## config.mk

```make
export PLATFORM = asap7
export DESIGN_NAME = swc_prog
export DESIGN_NICKNAME = d
export VERILOG_FILES = /design/src/rtl/swc_prog.sv
export SDC_FILE = /design/constraint.sdc
export NUM_CORES = 1
export LEC_CHECK = 0
export BUFFER_PORTS_ARGS = -buffer_cell BUFx2_ASAP7_75t_R
export CORE_ASPECT_RATIO = 0.8
export CORE_MARGIN = 2
export CORE_UTILIZATION = 55
export CORNER = BC
export CTS_CLUSTER_DIAMETER = 10
export DETAILED_ROUTE_END_ITERATION = 8
export PLACE_DENSITY = 0.75
export SLEW_MARGIN = 20
export SYNTH_ARGS = -nofsm -noshare
export SYNTH_HDL_FRONTEND = slang
export SYNTH_SLANG_ARGS = --single-unit
```

## constraint.sdc

```tcl
# times in ps, capacitances in fF
create_clock -name clock -period 390 [get_ports clock]
set_clock_uncertainty 20 [all_clocks]
set_input_delay 78 -clock clock [delete_from_list [all_inputs] [get_ports clock]]
set_output_delay 78 -clock clock [all_outputs]
set_load 5 [all_outputs]
```

## src/rtl/swc_prog.sv

```systemverilog
// Programmable stopwatch/counter core: byte-loadable W-bit counter with single steps,
// prescaled continuous up/down counting, optional wrap-around and a sticky error state.
module swc_prog #(
  parameter int BYTES = 3
) (
  input  logic                 clock,
  input  logic                 reset,
  input  logic [11:0]          inst,
  input  logic                 inst_wen,
  output logic [8*BYTES-1:0]   counter,
  output logic                 ready,
  output logic                 zero,
  output logic                 error
);

  localparam int W = 8*BYTES;
  localparam logic [7:0] BYTES_IMM = 8'(BYTES);
  localparam logic [3:0] LAST_PTR  = 4'(BYTES-1);

  localparam logic [3:0] OP_NOP = 4'h0;
  localparam logic [3:0] OP_LDB = 4'h1;
  localparam logic [3:0] OP_SBP = 4'h2;
  localparam logic [3:0] OP_COU = 4'h3;
  localparam logic [3:0] OP_COD = 4'h4;
  localparam logic [3:0] OP_CCU = 4'h5;
  localparam logic [3:0] OP_CCD = 4'h6;
  localparam logic [3:0] OP_CCS = 4'h7;
  localparam logic [3:0] OP_PRE = 4'h8;
  localparam logic [3:0] OP_MOD = 4'h9;

  typedef enum logic [1:0] {S_IDLE, S_UP, S_DOWN, S_ERROR} state_t;

  state_t         state_q, state_d;
  logic [W-1:0]   counter_q, counter_d;
  logic [3:0]     ptr_q, ptr_d;
  logic [7:0]     pre_q, pre_d;
  logic [7:0]     pcnt_q, pcnt_d;
  logic           wrap_q, wrap_d;
  logic           zero_q, zero_d;

  logic [3:0]     opcode;
  logic [7:0]     imm;
  logic           reissue;
  logic           stepping;
  logic [W-1:0]   stepped;

  always_ff @(posedge clock or negedge reset) begin
    if (!reset) begin
      state_q   <= S_IDLE;
      counter_q <= '0;
      ptr_q     <= '0;
      pre_q     <= '0;
      pcnt_q    <= '0;
      wrap_q    <= 1'b0;
      zero_q    <= 1'b0;
    end else begin
      state_q   <= state_d;
      counter_q <= counter_d;
      ptr_q     <= ptr_d;
      pre_q     <= pre_d;
      pcnt_q    <= pcnt_d;
      wrap_q    <= wrap_d;
      zero_q    <= zero_d;
    end
  end

  always_comb begin
    state_d   = state_q;
    counter_d = counter_q;
    ptr_d     = ptr_q;
    pre_d     = pre_q;
    pcnt_d    = pcnt_q;
    wrap_d    = wrap_q;
    zero_d    = 1'b0;

    opcode = inst[11:8];
    imm    = inst[7:0];

    // A same-direction reissue lets the prescaler run on instead of interrupting it
    reissue  = inst_wen && ((state_q == S_UP   && opcode == OP_CCU) ||
                            (state_q == S_DOWN && opcode == OP_CCD));
    stepping = (state_q == S_UP || state_q == S_DOWN) && (!inst_wen || reissue);
    stepped  = (state_q == S_UP) ? counter_q + W'(1) : counter_q - W'(1);

    if (state_q != S_ERROR) begin
      if (inst_wen && !reissue) begin
        state_d = S_IDLE;
        case (opcode)
          OP_NOP: ;
          OP_LDB: begin
            counter_d[8*ptr_q +: 8] = imm;
            ptr_d = (ptr_q == LAST_PTR) ? 4'd0 : ptr_q + 4'd1;
          end
          OP_SBP: begin
            if (imm >= BYTES_IMM) state_d = S_ERROR;
            else                  ptr_d   = imm[3:0];
          end
          OP_COU: counter_d = counter_q + W'(1);
          OP_COD: counter_d = counter_q - W'(1);
          OP_CCU: begin
            state_d = S_UP;
            pcnt_d  = '0;
          end
          OP_CCD: begin
            state_d = S_DOWN;
            pcnt_d  = '0;
          end
          OP_CCS: counter_d = '0;
          OP_PRE: pre_d  = imm;
          OP_MOD: wrap_d = imm[0];
          default: state_d = S_ERROR;
        endcase
      end else if (stepping) begin
        if (pcnt_q == pre_q) begin
          counter_d = stepped;
          pcnt_d    = '0;
          if (stepped == '0) begin
            zero_d = 1'b1;
            if (!wrap_q && !reissue) state_d = S_IDLE;
          end
        end else begin
          pcnt_d = pcnt_q + 8'd1;
        end
      end
    end
  end

  assign counter = counter_q;
  assign ready   = (state_q == S_IDLE);
  assign error   = (state_q == S_ERROR);
  assign zero    = zero_q;

endmodule
```

## asap7_excerpts/config.mk

```make
# Excerpt of asap7/config.mk
# A value set with ?= is a default, which the design's own settings replace.
export DONT_USE_CELLS          = *x1p*_ASAP7* *xp*_ASAP7*
export DONT_USE_CELLS          += SDF* ICG*
export PLACE_DENSITY ?= 0.60
export MIN_ROUTING_LAYER       ?= M2
export MIN_CLK_ROUTING_LAYER   ?= M4
export MAX_ROUTING_LAYER       ?= M7
```

## asap7_excerpts/tech.lef

```lef
# Excerpt of asap7/lef/asap7_tech_1x_201209.lef
LAYER M2
  TYPE ROUTING ;
  DIRECTION HORIZONTAL ;
  WIDTH 0.018 ;
  PITCH 0.045 0.036 ;
END M2
LAYER M3
  TYPE ROUTING ;
  DIRECTION VERTICAL ;
  PITCH 0.036 ;
  WIDTH 0.018 ;
END M3
LAYER M4
  TYPE ROUTING ;
  DIRECTION HORIZONTAL ;
  PITCH 0.048 ;
  WIDTH 0.024 ;
END M4
LAYER M5
  TYPE ROUTING ;
  DIRECTION VERTICAL ;
  PITCH 0.048 ;
  WIDTH 0.024 ;
END M5
LAYER M6
  TYPE ROUTING ;
  DIRECTION HORIZONTAL ;
  PITCH 0.064 ;
  WIDTH 0.032 ;
END M6
LAYER M7
  TYPE ROUTING ;
  DIRECTION VERTICAL ;
  PITCH 0.064 ;
  WIDTH 0.032 ;
  TYPE ROUTING ;
  DIRECTION VERTICAL ;
END M7
# Excerpt of asap7/lef/asap7sc7p5t_28_R_1x_220121a.lef
SITE asap7sc7p5t
  CLASS CORE ;
  SIZE 0.054 BY 0.270 ;
END asap7sc7p5t
```

## asap7_excerpts/setRC.tcl

```tcl
# Excerpt of asap7/setRC.tcl
# Resistance in kohm and capacitance in fF, per um of wire. Final timing uses extracted values instead.
set_layer_rc -layer M2 -resistance 4.62311E-02 -capacitance 1.84542E-01
set_layer_rc -layer M3 -resistance 3.63251E-02 -capacitance 1.53955E-01
set_layer_rc -layer M4 -resistance 2.03083E-02 -capacitance 1.89434E-01
set_layer_rc -layer M5 -resistance 1.93005E-02 -capacitance 1.71593E-01
set_layer_rc -layer M6 -resistance 1.18619E-02 -capacitance 1.76146E-01
set_layer_rc -layer M7 -resistance 1.25311E-02 -capacitance 1.47030E-01
set_wire_rc -signal -resistance 3.23151E-02 -capacitance 1.73323E-01
set_wire_rc -clock -resistance 5.13971E-02 -capacitance 1.44549E-01
```

## asap7_excerpts/cells.lib

```liberty
/* Excerpt of the cell library that the flow read, with its values unchanged. Cells: for some kinds
   of gate, the type with the most total area after synthesis of the first run. Some cells of the
   worst setup path after layout of the first run are included. Some of that path's arcs have their
   delay table, with only the index points near the path's slews and loads. Of an arc's conditions,
   only those that set its delay on the path are kept. Further tables are examples, with their first
   few index points only. Units and nominal conditions, the same in each file, are given once. Other
   cells, attributes and tables are omitted. */
/* asap7/lib/NLDM/asap7sc7p5t_AO_RVT_FF_nldm_211120.lib.gz */
library (asap7sc7p5t_AO_RVT_FF_nldm_211120) {
  delay_model : table_lookup;
  capacitive_load_unit (1,ff);
  leakage_power_unit : "1pW";
  time_unit : "1ps";
  voltage_unit : "1V";
  nom_temperature : 0;
  nom_voltage : 0.77;
  operating_conditions (PVT_0P77V_0C) {
    process : 1;
    temperature : 0;
    voltage : 0.77;
  }
  lu_table_template (delay_template_7x7_x1) {
    variable_1 : input_net_transition;
    variable_2 : total_output_net_capacitance;
  }
  cell (AO22x1_ASAP7_75t_R) {
    area : 0.13122;
    pin (Y) {
      direction : output;
      function : "(A1 * A2) + (B1 * B2)";
      timing () {
        related_pin : "B1";
        timing_sense : positive_unate;
        timing_type : combinational;
        when : "(!A1 * A2 * B2)";
        cell_fall (delay_template_7x7_x1) {
          index_1 ("5, 10, 20");
          index_2 ("0.72, 1.44");
          values ( \
            "17.9028, 20.2715", \
            "19.3033, 21.6672", \
            "22.463, 24.8038" \
          );
        }
      }
    }
    pin (A1) {
      direction : input;
      capacitance : 0.415121;
    }
    pin (A2) {
      direction : input;
      capacitance : 0.451093;
    }
    pin (B1) {
      direction : input;
      capacitance : 0.439486;
    }
    pin (B2) {
      direction : input;
      capacitance : 0.466129;
    }
  }
}
/* asap7/lib/NLDM/asap7sc7p5t_OA_RVT_FF_nldm_211120.lib.gz */
library (asap7sc7p5t_OA_RVT_FF_nldm_211120) {
  cell (OA21x2_ASAP7_75t_R) {
    area : 0.10206;
    leakage_power () {
      value : 118.393;
    }
    pin (Y) {
      direction : output;
      function : "(A1 * B) + (A2 * B)";
    }
    pin (A1) {
      direction : input;
      capacitance : 0.618357;
    }
    pin (A2) {
      direction : input;
      capacitance : 0.64849;
    }
    pin (B) {
      direction : input;
      capacitance : 0.636321;
    }
  }
}
/* asap7/lib/NLDM/asap7sc7p5t_SIMPLE_RVT_FF_nldm_211120.lib.gz */
library (asap7sc7p5t_SIMPLE_RVT_FF_nldm_250407) {
  lu_table_template (delay_template_7x7) {
    variable_1 : input_net_transition;
    variable_2 : total_output_net_capacitance;
  }
  power_lut_template (power_template_7x7) {
    variable_1 : input_transition_time;
    variable_2 : total_output_net_capacitance;
  }
  cell (AND2x2_ASAP7_75t_R) {
    area : 0.08748;
    pin (Y) {
      direction : output;
      function : "(A * B)";
      timing () {
        related_pin : "A";
        timing_sense : positive_unate;
        timing_type : combinational;
        cell_fall (delay_template_7x7) {
          index_1 ("10, 20");
          index_2 ("1.44, 2.88, 5.76");
          values ( \
            "16.4898, 18.7461, 22.5859", \
            "19.8157, 22.0731, 25.917" \
          );
        }
      }
    }
    pin (A) {
      direction : input;
      capacitance : 0.565527;
    }
    pin (B) {
      direction : input;
      capacitance : 0.577011;
    }
  }
  cell (OR4x2_ASAP7_75t_R) {
    area : 0.11664;
    pin (Y) {
      direction : output;
      function : "(A) + (B) + (C) + (D)";
      timing () {
        related_pin : "D";
        timing_sense : positive_unate;
        timing_type : combinational;
        cell_fall (delay_template_7x7) {
          index_1 ("40, 80, 160");
          index_2 ("1.44, 2.88, 5.76");
          values ( \
            "36.5125, 39.7872, 45.0362", \
            "40.348, 43.728, 49.1391", \
            "46.912, 50.4229, 55.989" \
          );
        }
      }
    }
    pin (A) {
      direction : input;
      capacitance : 0.656953;
    }
    pin (B) {
      direction : input;
      capacitance : 0.61397;
    }
    pin (C) {
      direction : input;
      capacitance : 0.611683;
    }
    pin (D) {
      direction : input;
      capacitance : 0.629715;
    }
  }
  cell (OR5x1_ASAP7_75t_R) {
    area : 0.11664;
    pin (Y) {
      direction : output;
      function : "(A) + (B) + (C) + (D) + (E)";
      timing () {
        related_pin : "B";
        timing_sense : positive_unate;
        timing_type : combinational;
        cell_fall (delay_template_7x7) {
          index_1 ("10, 20");
          index_2 ("0.72, 1.44");
          values ( \
            "28.5754, 31.7457", \
            "30.6456, 33.8186" \
          );
        }
      }
      timing () {
        related_pin : "E";
        timing_sense : positive_unate;
        timing_type : combinational;
        cell_fall (delay_template_7x7) {
          index_1 ("10, 20");
          index_2 ("0.72, 1.44");
          values ( \
            "32.3439, 35.5111", \
            "33.7983, 36.968" \
          );
        }
      }
    }
    pin (A) {
      direction : input;
      capacitance : 0.56734;
    }
    pin (B) {
      direction : input;
      capacitance : 0.522478;
    }
    pin (C) {
      direction : input;
      capacitance : 0.520474;
    }
    pin (D) {
      direction : input;
      capacitance : 0.52088;
    }
    pin (E) {
      direction : input;
      capacitance : 0.561649;
    }
  }
  cell (XNOR2x2_ASAP7_75t_R) {
    area : 0.16038;
    cell_leakage_power : 154.365;
    leakage_power () {
      value : 154.365;
    }
    pin (Y) {
      direction : output;
      function : "(A * B) + (!A * !B)";
      internal_power () {
        related_pin : "B";
        rise_power (power_template_7x7) {
          index_1 ("5, 10");
          index_2 ("1.44, 2.88");
          values ( \
            "1.28126, 1.30148", \
            "1.26902, 1.28803" \
          );
        }
      }
    }
    pin (A) {
      direction : input;
      capacitance : 1.08224;
    }
    pin (B) {
      direction : input;
      capacitance : 1.01434;
    }
  }
}
/* asap7/lib/NLDM/asap7sc7p5t_SEQ_RVT_FF_nldm_220123.lib */
library (asap7sc7p5t_SEQ_RVT_FF_nldm_220123) {
  lu_table_template (delay_template_7x7) {
    variable_1 : input_net_transition;
    variable_2 : total_output_net_capacitance;
  }
  power_lut_template (passive_power_template_7x1) {
    variable_1 : input_transition_time;
  }
  cell (DFFASRHQNx1_ASAP7_75t_R) {
    area : 0.37908;
    leakage_power () {
      value : 190.671;
    }
    pin (QN) {
      direction : output;
      function : "IQN";
      timing () {
        related_pin : "CLK";
        timing_sense : non_unate;
        timing_type : rising_edge;
        cell_fall (delay_template_7x7) {
          index_1 ("10, 20, 40");
          index_2 ("2.88, 5.76");
          values ( \
            "48.2945, 57.9249", \
            "51.0991, 60.73", \
            "55.2367, 64.8754" \
          );
        }
      }
    }
    pin (CLK) {
      direction : input;
      capacitance : 0.503152;
      internal_power () {
        when : "(!D * !RESETN * !SETN * !QN)";
        rise_power (passive_power_template_7x1) {
          index_1 ("5, 10");
          values ( \
            "0.3345, 0.32966" \
          );
        }
      }
    }
    pin (D) {
      direction : input;
      capacitance : 0.623429;
    }
    pin (RESETN) {
      direction : input;
      capacitance : 0.802909;
    }
    pin (SETN) {
      direction : input;
      capacitance : 1.16446;
    }
    ff (IQN,IQNN) {
      clear : "!SETN";
      clocked_on : "CLK";
      next_state : "!D";
      preset : "!RESETN";
    }
  }
}
```

---- Cells and area after synthesis of the first run, for the excerpt's cell types ----
instances and area
  library cell      count  area of all instances (um2)
  DFFASRHQNx1       48     18.196
  XNOR2x2           49     7.859
  OA21x2            51     5.205
  AND2x2            31     2.712
  OR5x1             14     1.633
  AO22x1            4      0.525
  OR4x2             1      0.117
  other types (31)  460    43.084
  total             658    79.330

---- Cell delays on the worst setup path of the routed design of the first run ----
Loads are pin plus wire capacitance. Wire resistance can move a delay away from a plain table lookup.
start of the path
  path type ............................... register to register
  launch clock arrival .................... 43.3 ps
arc by arc
  library cell  timing arc  transitions   wire delay to the input (ps)  slew at the input (ps)  output load (fF)  arc delay (ps)  arrival at the output (ps)
  DFFASRHQNx1   CLK to QN   rise to fall  0.0                           19.9                    4.89              57.4            100.7
  OR4x1         A to Y      fall to fall  0.8                           38.9                    10.55             56.4            157.9
  OR4x2         D to Y      fall to fall  1.8                           62.2                    3.97              43.8            203.5
  AO22x1        B1 to Y     fall to fall  0.4                           20.0                    0.81              22.7            226.7
  OR5x1         C to Y      fall to fall  0.1                           10.1                    0.77              30.9            257.7
  OR5x1         E to Y      fall to fall  0.1                           11.4                    1.35              35.2            293.0
  OR5x1         C to Y      fall to fall  0.2                           15.1                    1.05              33.0            326.2
  OR5x1         B to Y      fall to fall  0.2                           13.1                    1.36              32.0            358.4
  AND2x2        A to Y      fall to fall  0.1                           14.9                    0.67              16.9            375.4
end of the path
  arrival time ............................ 375.4 ps
  required time ........................... 412.4 ps
  setup slack ............................. 37.0 ps

==> impl_metrics.env, run 1 <==
export IMPL_postCtsSetupBuffers=0
export IMPL_critPathArrivalTime_ps=375
export IMPL_placed_cell_area_um2=84.2
export IMPL_crit_family="simple AND/OR/NAND/NOR gates"
export IMPL_overflow=0
export IMPL_cp_depth=8
export IMPL_crit_slowest_cell="DFFASRHQNx1"
export IMPL_r2r_cells=8
export IMPL_syn2layout_area_growth_pct=7.37
export IMPL_yosys_warnings=1
export IMPL_synthCells=658
export IMPL_hp_class="flip-flop to flip-flop"
export IMPL_groute_usage_overall_pct=9.79
export IMPL_start_util_pct=56.5
export IMPL_max_freq_mhz=2830
export IMPL_total_power_w=0.000316
export IMPL_start_kind="flip-flop"
export IMPL_cts_tree="built"
export IMPL_die_y_um=14.7
export IMPL_utilization_pct=60.6
export IMPL_drv_slew=0
export IMPL_cts_num_sinks=48
export IMPL_syn_area_um2=79.3
export IMPL_p_leak_nw=56.3
export IMPL_io_pin_count=42
export IMPL_first_global_vias=5920
export IMPL_yosysTopAreaCellShare_pct=22.9
export IMPL_ys_top_cells_by_area="DFFASRHQNx1 23%, XNOR2x2 9.9%, OA21x2 6.6%"
export IMPL_drtPass1Iterations=4
export IMPL_hpwl_um=1560
export IMPL_fin_area_um2=85.2
export IMPL_path_clk_slew_ps=21
export IMPL_finalHoldViolations=0
export IMPL_status="finished, final reports clean"
export IMPL_clkLatencyLatePin_ps=45
export IMPL_endpoint_kind="flip-flop"
export IMPL_yosysMostFrequentCell="AO21x1"
export IMPL_gp_congestion=0.630
export IMPL_maxCapViolations=0
export IMPL_io_buffers=41
export IMPL_tightest_slew_ps=193
export IMPL_startpoint="counter[0]$_DFFE_PN0P_"
export IMPL_reg2reg_from="counter[0]$_DFFE_PN0P_"
export IMPL_crit_chain="OR4x1, OR4x2, AO22x1, OR5x1, OR5x1, OR5x1, OR5x1, AND2x2"
export IMPL_critPathKind="flip-flop to flip-flop"
export IMPL_h_tree_depth=2
export IMPL_setup_viol=0
export IMPL_cts_resized_gates=0
export IMPL_diodes=0
export IMPL_rrSetupSlack_ps=37
export IMPL_endpoint="state_q[1]$_DFFE_PN0P_"
export IMPL_rsz0062_at_grt="no"
export IMPL_fillCellCount=780
export IMPL_critPathMaxFanout=11
export IMPL_rows=39
export IMPL_holdBufCountCts=0
export IMPL_final_net_count=732
export IMPL_drive_above_1_share_pct=33.3
export IMPL_grt_pass1_wl_um=3240
export IMPL_slew_headroom_pct=39.7
export IMPL_die_w_um=17.4
export IMPL_ys_types=38
export IMPL_crit_path_frequent_cell="OR5x1"
export IMPL_synthTopCellsByCount="59 x AO21x1, 55 x BUFx2, 51 x OA21x2"
export IMPL_cts_root_buf="BUFx4"
export IMPL_first_iter_violations=296
export IMPL_synth_area_leader_cell="DFFASRHQNx1"
export IMPL_peakVddDrop_v=0.00143
export IMPL_async_flop_share_pct=100
export IMPL_slowest_delay_ps=57
export IMPL_power_density_mw_per_mm2=3720
export IMPL_routed_wirelength_um=2130
export IMPL_finalCritPeriodShare_pct=90.5
export IMPL_crit_required_ps=412
export IMPL_vias_per_cell=8.80
export IMPL_num_vias=7002
export IMPL_min_period_ps=353
export IMPL_ys_flop_type="DFFASRHQNx1"
export IMPL_ys_seq_elements=48
export IMPL_postSynthAreaPerCell_um2=0.121
export IMPL_postRouteAntennaNets=0
export IMPL_cts_buffers=5
export IMPL_path_buf_inv=0
export IMPL_fp_coreArea_um2=140
export IMPL_post_drt_wl_per_cell_um=2.68
export IMPL_ys_seq_area_share_pct=22.9
export IMPL_drc_errors=0
export IMPL_clockBufferDepth=2
export IMPL_grt_max_degree=49
export IMPL_r2r_end="state_q[1]$_DFFE_PN0P_"
export IMPL_setup_tns_final_ps=0
export IMPL_die_area_um2=257
[placed cells by master (no fill, tap or decap), drive strengths merged]
master,instances
AOI21,8
OAI22,1
AOI221,1
OR5,14
AND3,36
AO32,12
OA31,3
NOR3,6
AO21,59
NOR2,25
OR3,27
DFFASRHQN,48
NAND3,4
AND5,9
TIEHI,48
OA33,1
AO22,4
AND4,24
AND2,31
AO221,17
OAI21,17
AOI211,5
OR4,21
OA22,1
OA211,9
OR2,14
INV,48
XNOR2,49
AOI22,1
BUF,71
AO222,4
OA21,51
AO33,2
NAND2,47
[power by group]
part / switching (W) / total [W] / internal [W]
sequential: 0.00000341 / 0.000143 / 0.000139
clock: 0.0000653 / 0.000121 / 0.0000554
combinational: 0.0000318 / 0.0000529 / 0.0000210
[stage by stage]
step | setup slack [ps] | cells | hold WS, ps
2_1_floorplan | 52.1 | 705 | 28.2
3_3_place_gp | 52.4 | 788 | 29.6
3_5_place_dp | 47.5 | 788 | 30.1
4_1_cts | 43.7 | 796 | 30.6
5_1_grt | 36.8 | 796 | 31.6
6_report | 37.0 | 796 | 30.7
[layout make-up]
| type | count | area (um2) | share of cell area [%] |
|---|---|---|---|
| Multi-Input combinational cell | 503 | 54.5 | 64.0 |
| Sequential cell | 48 | 18.2 | 21.4 |
| Timing Repair Buffer | 64 | 5.06 | 5.94 |
| Tap cell | 78 | 2.27 | 2.67 |
| Tie cell | 48 | 2.10 | 2.46 |
| Inverter | 47 | 2.07 | 2.43 |
| Clock buffer | 7 | 0.860 | 1.01 |
| Clock inverter | 1 | 0.0729 | 0.0856 |
[tightest hold or removal path, delay by kind of cell (launching register included)]
kind / cells / cell delay [ps]
flip-flops: 1 / 46
AO/OA/AOI/OAI: 1 / 12
AND/OR/NAND/NOR: 1 / 7
[cell families (layout without fill, tap and decap cells)]
kind of cell | after synthesis | after routing | share of synthesized area, %
simple gates | 258 | 258 | 31.1
flops | 48 | 48 | 22.9
xor+xnor | 49 | 49 | 9.91
other cells | 1 | 48 | 0.0551
buf+inv | 106 | 119 | 8.25
compound gates | 196 | 196 | 27.8
[state kept, by name, summed over array words and instances (netlist names)]
name,flops
state_q,2
ptr_q,4
pcnt_q,8
pre_q,8
zero,1
counter,24
wrap_q,1
[layer usage]
layer / GRT usage [%] / wire length (um) / up-vias
M7: 0 / 0 / -
M2: 24.4 / 768 / 3806
M6: 0 / 1 / 0
M1: - / - / 2469
M3: 18.4 / 964 / 670
M4: 3.10 / 344 / 55
M5: 1.60 / 53 / 2
[how the worst min path moves through the flow]
stage / end / slack [ps] / cells past startpoint / from
floorplan: pre_q[0]$_DFFE_PN0P_ / 28 / 2 / pre_q[0]$_DFFE_PN0P_
global placement: pre_q[0]$_DFFE_PN0P_ / 30 / 2 / pre_q[0]$_DFFE_PN0P_
detailed placement: pre_q[1]$_DFFE_PN0P_ / 30 / 2 / pre_q[1]$_DFFE_PN0P_
CTS: pre_q[1]$_DFFE_PN0P_ / 31 / 2 / pre_q[1]$_DFFE_PN0P_
global route: pre_q[6]$_DFFE_PN0P_ / 32 / 2 / inst[6]
finish: pre_q[1]$_DFFE_PN0P_ / 31 / 2 / pre_q[1]$_DFFE_PN0P_
(Power assumes the default switching activity.)
==> run 2, diff against run 1 <==
ABC_AREA = 1   (was default)
==> run 2 against run 1 <==
  * Synthesized area up 6.0%
  * Worst hold slack worse by 8.4 ps
  * Critical endpoint is now counter[0]$_DFFE_PN0P_
  * Sequential power rose to 3.1 times the previous value
  * Die area up 4.5%
==> impl_metrics.env, run 2 <==
export IMPL_status="finished, final reports clean"
export IMPL_drtPass1Iterations=4
export IMPL_gp_congestion=0.630
export IMPL_drc_errors=0
export IMPL_post_drt_wl_per_cell_um=2.31
export IMPL_fin_hold_ws_ps=22.3
export IMPL_ys_seq_area_share_pct=21.6
export IMPL_cts_num_sinks=48
export IMPL_fillCellCount=842
export IMPL_ys_top_cells_by_area="DFFASRHQNx1 22%, NOR2x1 13%, NAND2x1 12%"
export IMPL_cts_tree="built"
export IMPL_overflow=0
export IMPL_most_common_layout_cells="123 x NOR2x1, 112 x NAND2x1, 83 x INVx1"
export IMPL_ys_seq_elements=48
export IMPL_postRouteAntennaNets=0
export IMPL_cts_resized_gates=0
export IMPL_critPathArrivalTime_ps=353
export IMPL_cts_buffers=5
export IMPL_m3_usage_pct=18.0
export IMPL_peakVddDrop_v=0.00626
export IMPL_finalHoldViolations=0
export IMPL_cts_root_buf="BUFx4"
export IMPL_finalCritPeriodShare_pct=86.9
export IMPL_grt_pass1_wl_um=3190
export IMPL_m2_usage_pct=21.9
export IMPL_hp_class="input port to flip-flop"
export IMPL_io_buffers=41
export IMPL_largest_register_ffs=24
export IMPL_syn2layout_area_growth_pct=7.37
export IMPL_drv_slew=0
export IMPL_total_power_w=0.00188
export IMPL_final_cell_count_no_fill=895
export IMPL_mostFrequentLayoutCell="NOR2x1"
export IMPL_die_area_um2=269
export IMPL_die_y_um=15.1
export IMPL_async_flop_share_pct=100
export IMPL_clockBufferDepth=2
export IMPL_path_clk_slew_ps=25
export IMPL_crit_required_ps=405
export IMPL_p_leak_nw=47.5
export IMPL_vias_per_cell=7.58
export IMPL_top_usage_layer="M2"
export IMPL_ys_types=39
export IMPL_num_vias=6780
export IMPL_critPathMaxFanout=20
export IMPL_min_period_ps=339
export IMPL_final_net_count=829
export IMPL_endpoint_kind="flip-flop"
export IMPL_rows=40
export IMPL_grt_max_degree=49
export IMPL_clkLatencyLatePin_ps=47
export IMPL_yosys_warnings=1
export IMPL_rsz0062_at_grt="no"
export IMPL_synthCells=747
export IMPL_power_density_mw_per_mm2=20800
export IMPL_first_global_vias=6012
export IMPL_io_pin_count=42
export IMPL_synthTopCellsByCount="123 x NOR2x1, 112 x NAND2x1, 83 x INVx1"
export IMPL_holdBufCountCts=0
export IMPL_max_freq_mhz=2950
export IMPL_drive_above_1_share_pct=18.2
export IMPL_h_tree_depth=2
export IMPL_hpwl_um=1610
export IMPL_critPathKind="flip-flop to flip-flop"
export IMPL_die_w_um=17.8
export IMPL_ys_flop_type="DFFASRHQNx1"
export IMPL_setup_viol=0
export IMPL_postSynthAreaPerCell_um2=0.113
export IMPL_maxCapViolations=0
export IMPL_diodes=0
export IMPL_tightest_slew_ps=172
export IMPL_start_util_pct=56.6
export IMPL_dp_cells=887
export IMPL_groute_usage_overall_pct=9.03
export IMPL_setup_tns_final_ps=0
export IMPL_start_kind="flip-flop"
export IMPL_fp_coreArea_um2=149
export IMPL_first_iter_violations=162
export IMPL_slew_headroom_pct=46.3
export IMPL_routed_wirelength_um=2060
export IMPL_syn_area_um2=84.1
export IMPL_grtUsagem4_pct=2.45
export IMPL_synth_area_leader_cell="DFFASRHQNx1"
export IMPL_yosysMostFrequentCell="NOR2x1"
export IMPL_yosysTopAreaCellShare_pct=21.6
export IMPL_postCtsSetupBuffers=0
run 2: changes by cell type in the layout (fill, tap and decap cells not counted), sizes merged, moves of 14 or more:
cell / delta
OR3: -23
AO221: -14
NAND2: +69
AND4: -21
BUF: -17
OR4: -16
OAI21: +53
AOI21: +34
NOR2: +107
XNOR2: -40
INV: +46
OA21: -37
run 2: per-layer routing:
layer | share of wire [%] | vias up | wire (um)
M2 | 38 | 3712 | 777
M3 | 47 | 491 | 980
M1 | - | 2526 | -
M4 | 13 | 51 | 260
M7 | 0 | - | 0
M6 | 0 | 0 | 0
M5 | 2.2 | 0 | 46
run 2: critical path, stage by stage, from the launching register on:
cell and delay (ps):
DFFASRHQNx1 57, INVx2 13, NOR2x2 31, INVx2 10, BUFx3 32, AO21x1 31, AND2x4 18, AOI21x1 20
OAI21x1 49, NAND2x1 19, OA21x2 18
run 2: cell families (layout without fill, tap and decap cells):
family	Yosys count	after routing	synth area share, %
flip-flops	48	48	21.6
AO/OA/AOI/OAI	205	205	27.1
AND/OR/NAND/NOR	346	346	39.2
other	1	48	0.0520
XOR/XNOR	19	19	3.62
buffers and inverters	128	149	8.35
run 2: through the flow:
stage | worst slack (ps) | utilization (%) | area [um2]
final | 51.1 | 60.7 | 90.3
after global routing | 39.2 | 60.7 | 90.3
after CTS | 52.4 | 60.7 | 90.3
after detailed placement | 34.6 | 60.1 | 89.3
after global placement | 44.2 | 60.1 | 89.3
after floorplan | 86.3 | - | 86.2
run 2: worst paths after layout:
path | end | slack [ps] | from | cells after the start
worst max-delay path | counter[0]$_DFFE_PN0P_ | 51 | state_q[1]$_DFFE_PN0P_ | 10
worst min-delay path | pre_q[6]$_DFFE_PN0P_ | 22 | inst[6] | 2
worst max register to register | counter[0]$_DFFE_PN0P_ | 51 | state_q[1]$_DFFE_PN0P_ | 10
worst min register to register | pcnt_q[6]$_DFFE_PN0P_ | 28 | pcnt_q[6]$_DFFE_PN0P_ | 1
max in group asynchronous | wrap_q$_DFFE_PN0P_ | 272 | reset | 1
min in group asynchronous | counter[18]$_DFFE_PN0P_ | 41 | reset | 1
run 2: layout make-up:
type / instances / area (um2) / area share, %
Clock buffer: 5 / 0.510 / 0.565
Clock inverter: 3 / 0.467 / 0.517
Inverter: 92 / 4.17 / 4.62
Multi-Input combinational cell: 570 / 58.9 / 65.2
Sequential cell: 48 / 18.2 / 20.1
Tap cell: 80 / 2.33 / 2.58
Tie cell: 48 / 2.10 / 2.32
Timing Repair Buffer: 49 / 3.69 / 4.08
run 2: power by group:
part	total (W)	switching, W	internal [W]	leakage, nW
clock network	0.000110	0.0000735	0.0000365	0.572
logic	0.00133	0.000837	0.000492	41.5
registers	0.000438	0.000156	0.000282	5.39
==> run 3, diff against run 2 <==
CTS_BUF_LIST = BUFx8_ASAP7_75t_R BUFx16f_ASAP7_75t_R   (was default)
==> run 3 against run 2 <==
  * Power increased by 1.6%
  * Die area unchanged
  * Cell area up 0.40%
  * Largest cell class unchanged
  * Highest routed layer unchanged
  * Final cell count unchanged
==> impl_metrics.env, run 3 (same netlist as run 2, synthesis figures left out) <==
export IMPL_diodes=0
export IMPL_cts_buffers=5
export IMPL_first_iter_violations=158
export IMPL_crit_slowest_cell="DFFASRHQNx1"
export IMPL_grt_pass1_wl_um=3190
export IMPL_hpwl_um=1610
export IMPL_die_w_um=17.8
export IMPL_drive_above_1_share_pct=18.2
export IMPL_io_pin_count=42
export IMPL_maxCapViolations=0
export IMPL_syn2layout_area_growth_pct=7.80
export IMPL_hp_class="flip-flop to flip-flop"
export IMPL_rows=40
export IMPL_status="finished, final reports clean"
export IMPL_groute_usage_overall_pct=9.01
export IMPL_drtPass1Iterations=6
export IMPL_critPathKind="flip-flop to flip-flop"
export IMPL_critPathArrivalTime_ps=344
export IMPL_peakVddDrop_v=0.00654
export IMPL_finalCritPeriodShare_pct=86.9
export IMPL_critPathMaxFanout=10
export IMPL_postRouteAntennaNets=0
export IMPL_clkLatencyLatePin_ps=40
export IMPL_holdBufCountCts=0
export IMPL_die_y_um=15.1
export IMPL_max_freq_mhz=2950
export IMPL_h_tree_depth=2
export IMPL_post_drt_wl_per_cell_um=2.31
export IMPL_min_period_ps=339
export IMPL_total_power_w=0.00191
export IMPL_largest_register_ffs=24
export IMPL_overflow=0
export IMPL_start_kind="flip-flop"
export IMPL_cts_num_sinks=48
export IMPL_start_util_pct=56.6
export IMPL_cts_tree="built"
export IMPL_gp_congestion=0.630
export IMPL_slowest_delay_ps=77
export IMPL_first_global_vias=6022
export IMPL_setup_viol=0
export IMPL_setup_tns_final_ps=0
export IMPL_cts_root_buf="BUFx8"
export IMPL_vias_per_cell=7.62
export IMPL_die_area_um2=269
export IMPL_crit_path_frequent_cell="NAND2x1"
export IMPL_crit_required_ps=395
export IMPL_postCtsSetupBuffers=0
export IMPL_most_common_layout_cells="123 x NOR2x1, 112 x NAND2x1, 83 x INVx1"
export IMPL_cts_resized_gates=0
export IMPL_final_net_count=829
export IMPL_crit_chain="NOR2x1, INVx1, NOR2x1, NAND2x1, INVx1, NAND2x1, NAND3x1, NAND2x1, NOR2x1, NAND2x1, NOR2x1, NAND2x1, AOI21x1, OAI21x1"
export IMPL_rsz0062_at_grt="no"
export IMPL_slew_headroom_pct=46.1
export IMPL_tightest_slew_ps=172
export IMPL_drc_errors=0
export IMPL_grt_max_degree=49
export IMPL_routed_wirelength_um=2070
export IMPL_io_buffers=41
export IMPL_power_density_mw_per_mm2=21000
export IMPL_finalHoldViolations=0
export IMPL_mostFrequentLayoutCell="NOR2x1"
export IMPL_clockBufferDepth=2
export IMPL_path_clk_slew_ps=17
export IMPL_p_leak_nw=47.9
export IMPL_num_vias=6823
export IMPL_fp_coreArea_um2=149
export IMPL_endpoint_kind="flip-flop"
export IMPL_drv_slew=0
## run 3: critical path, delay by kind of cell, from the launching register on
| kind | cells | cell delay (ps) |
|---|---|---|
| simple gates | 10 | 157 |
| flops | 1 | 77 |
| compound gates | 2 | 23 |
| buf+inv | 2 | 41 |
## run 3: final cells by class
type	count	area (um2)
clock buffer	5	0.875
clock inverter	3	0.467
fill	842	58.0
inverter	92	4.17
multi-input combinational	570	58.9
sequential	48	18.2
tap	80	2.33
tie	48	2.10
timing repair buffer	49	3.69
## run 3: routing by layer
layer  wire (um)  global-route usage (%)
M4           249                    2.37
M3           996                    18.2
M5            44                    1.28
M7             0                       0
M6             0                       0
M2           777                    21.7
## run 3: path summary, 6_finish.rpt
path	from	to	slack, ps	cells past startpoint
setup / recovery	counter[4]$_DFFE_PN0P_	state_q[1]$_DFFE_PN0P_	51	14
hold / removal	pcnt_q[6]$_DFFE_PN0P_	pcnt_q[6]$_DFFE_PN0P_	28	1
setup reg to reg	counter[4]$_DFFE_PN0P_	state_q[1]$_DFFE_PN0P_	51	14
hold reg to reg	pcnt_q[6]$_DFFE_PN0P_	pcnt_q[6]$_DFFE_PN0P_	28	1
max in group asynchronous	reset	wrap_q$_DFFE_PN0P_	264	1
min in group asynchronous	reset	counter[18]$_DFFE_PN0P_	48	1
## run 3: through the flow
stage               area [um2]  hold WS (ps)  utilization [%]  setup WS (ps)  instances
detailed placement        89.3          27.1             60.1           34.6        887
CTS                       90.7          27.5             61.0           53.2        895
global placement          89.3          25.3             60.1           44.2        887
global route              90.7          28.6             61.0           40.5        895
floorplan                 86.2          24.2                -           86.3        794
finish                    90.7          27.7             61.0           51.2        895
## run 3: report_power, final
| part | switching, W | internal [W] | total (W) |
|---|---|---|---|
| logic | 0.000837 | 0.000493 | 0.00133 |
| clock network | 0.0000751 | 0.0000636 | 0.000139 |
| registers | 0.000156 | 0.000283 | 0.000438 |
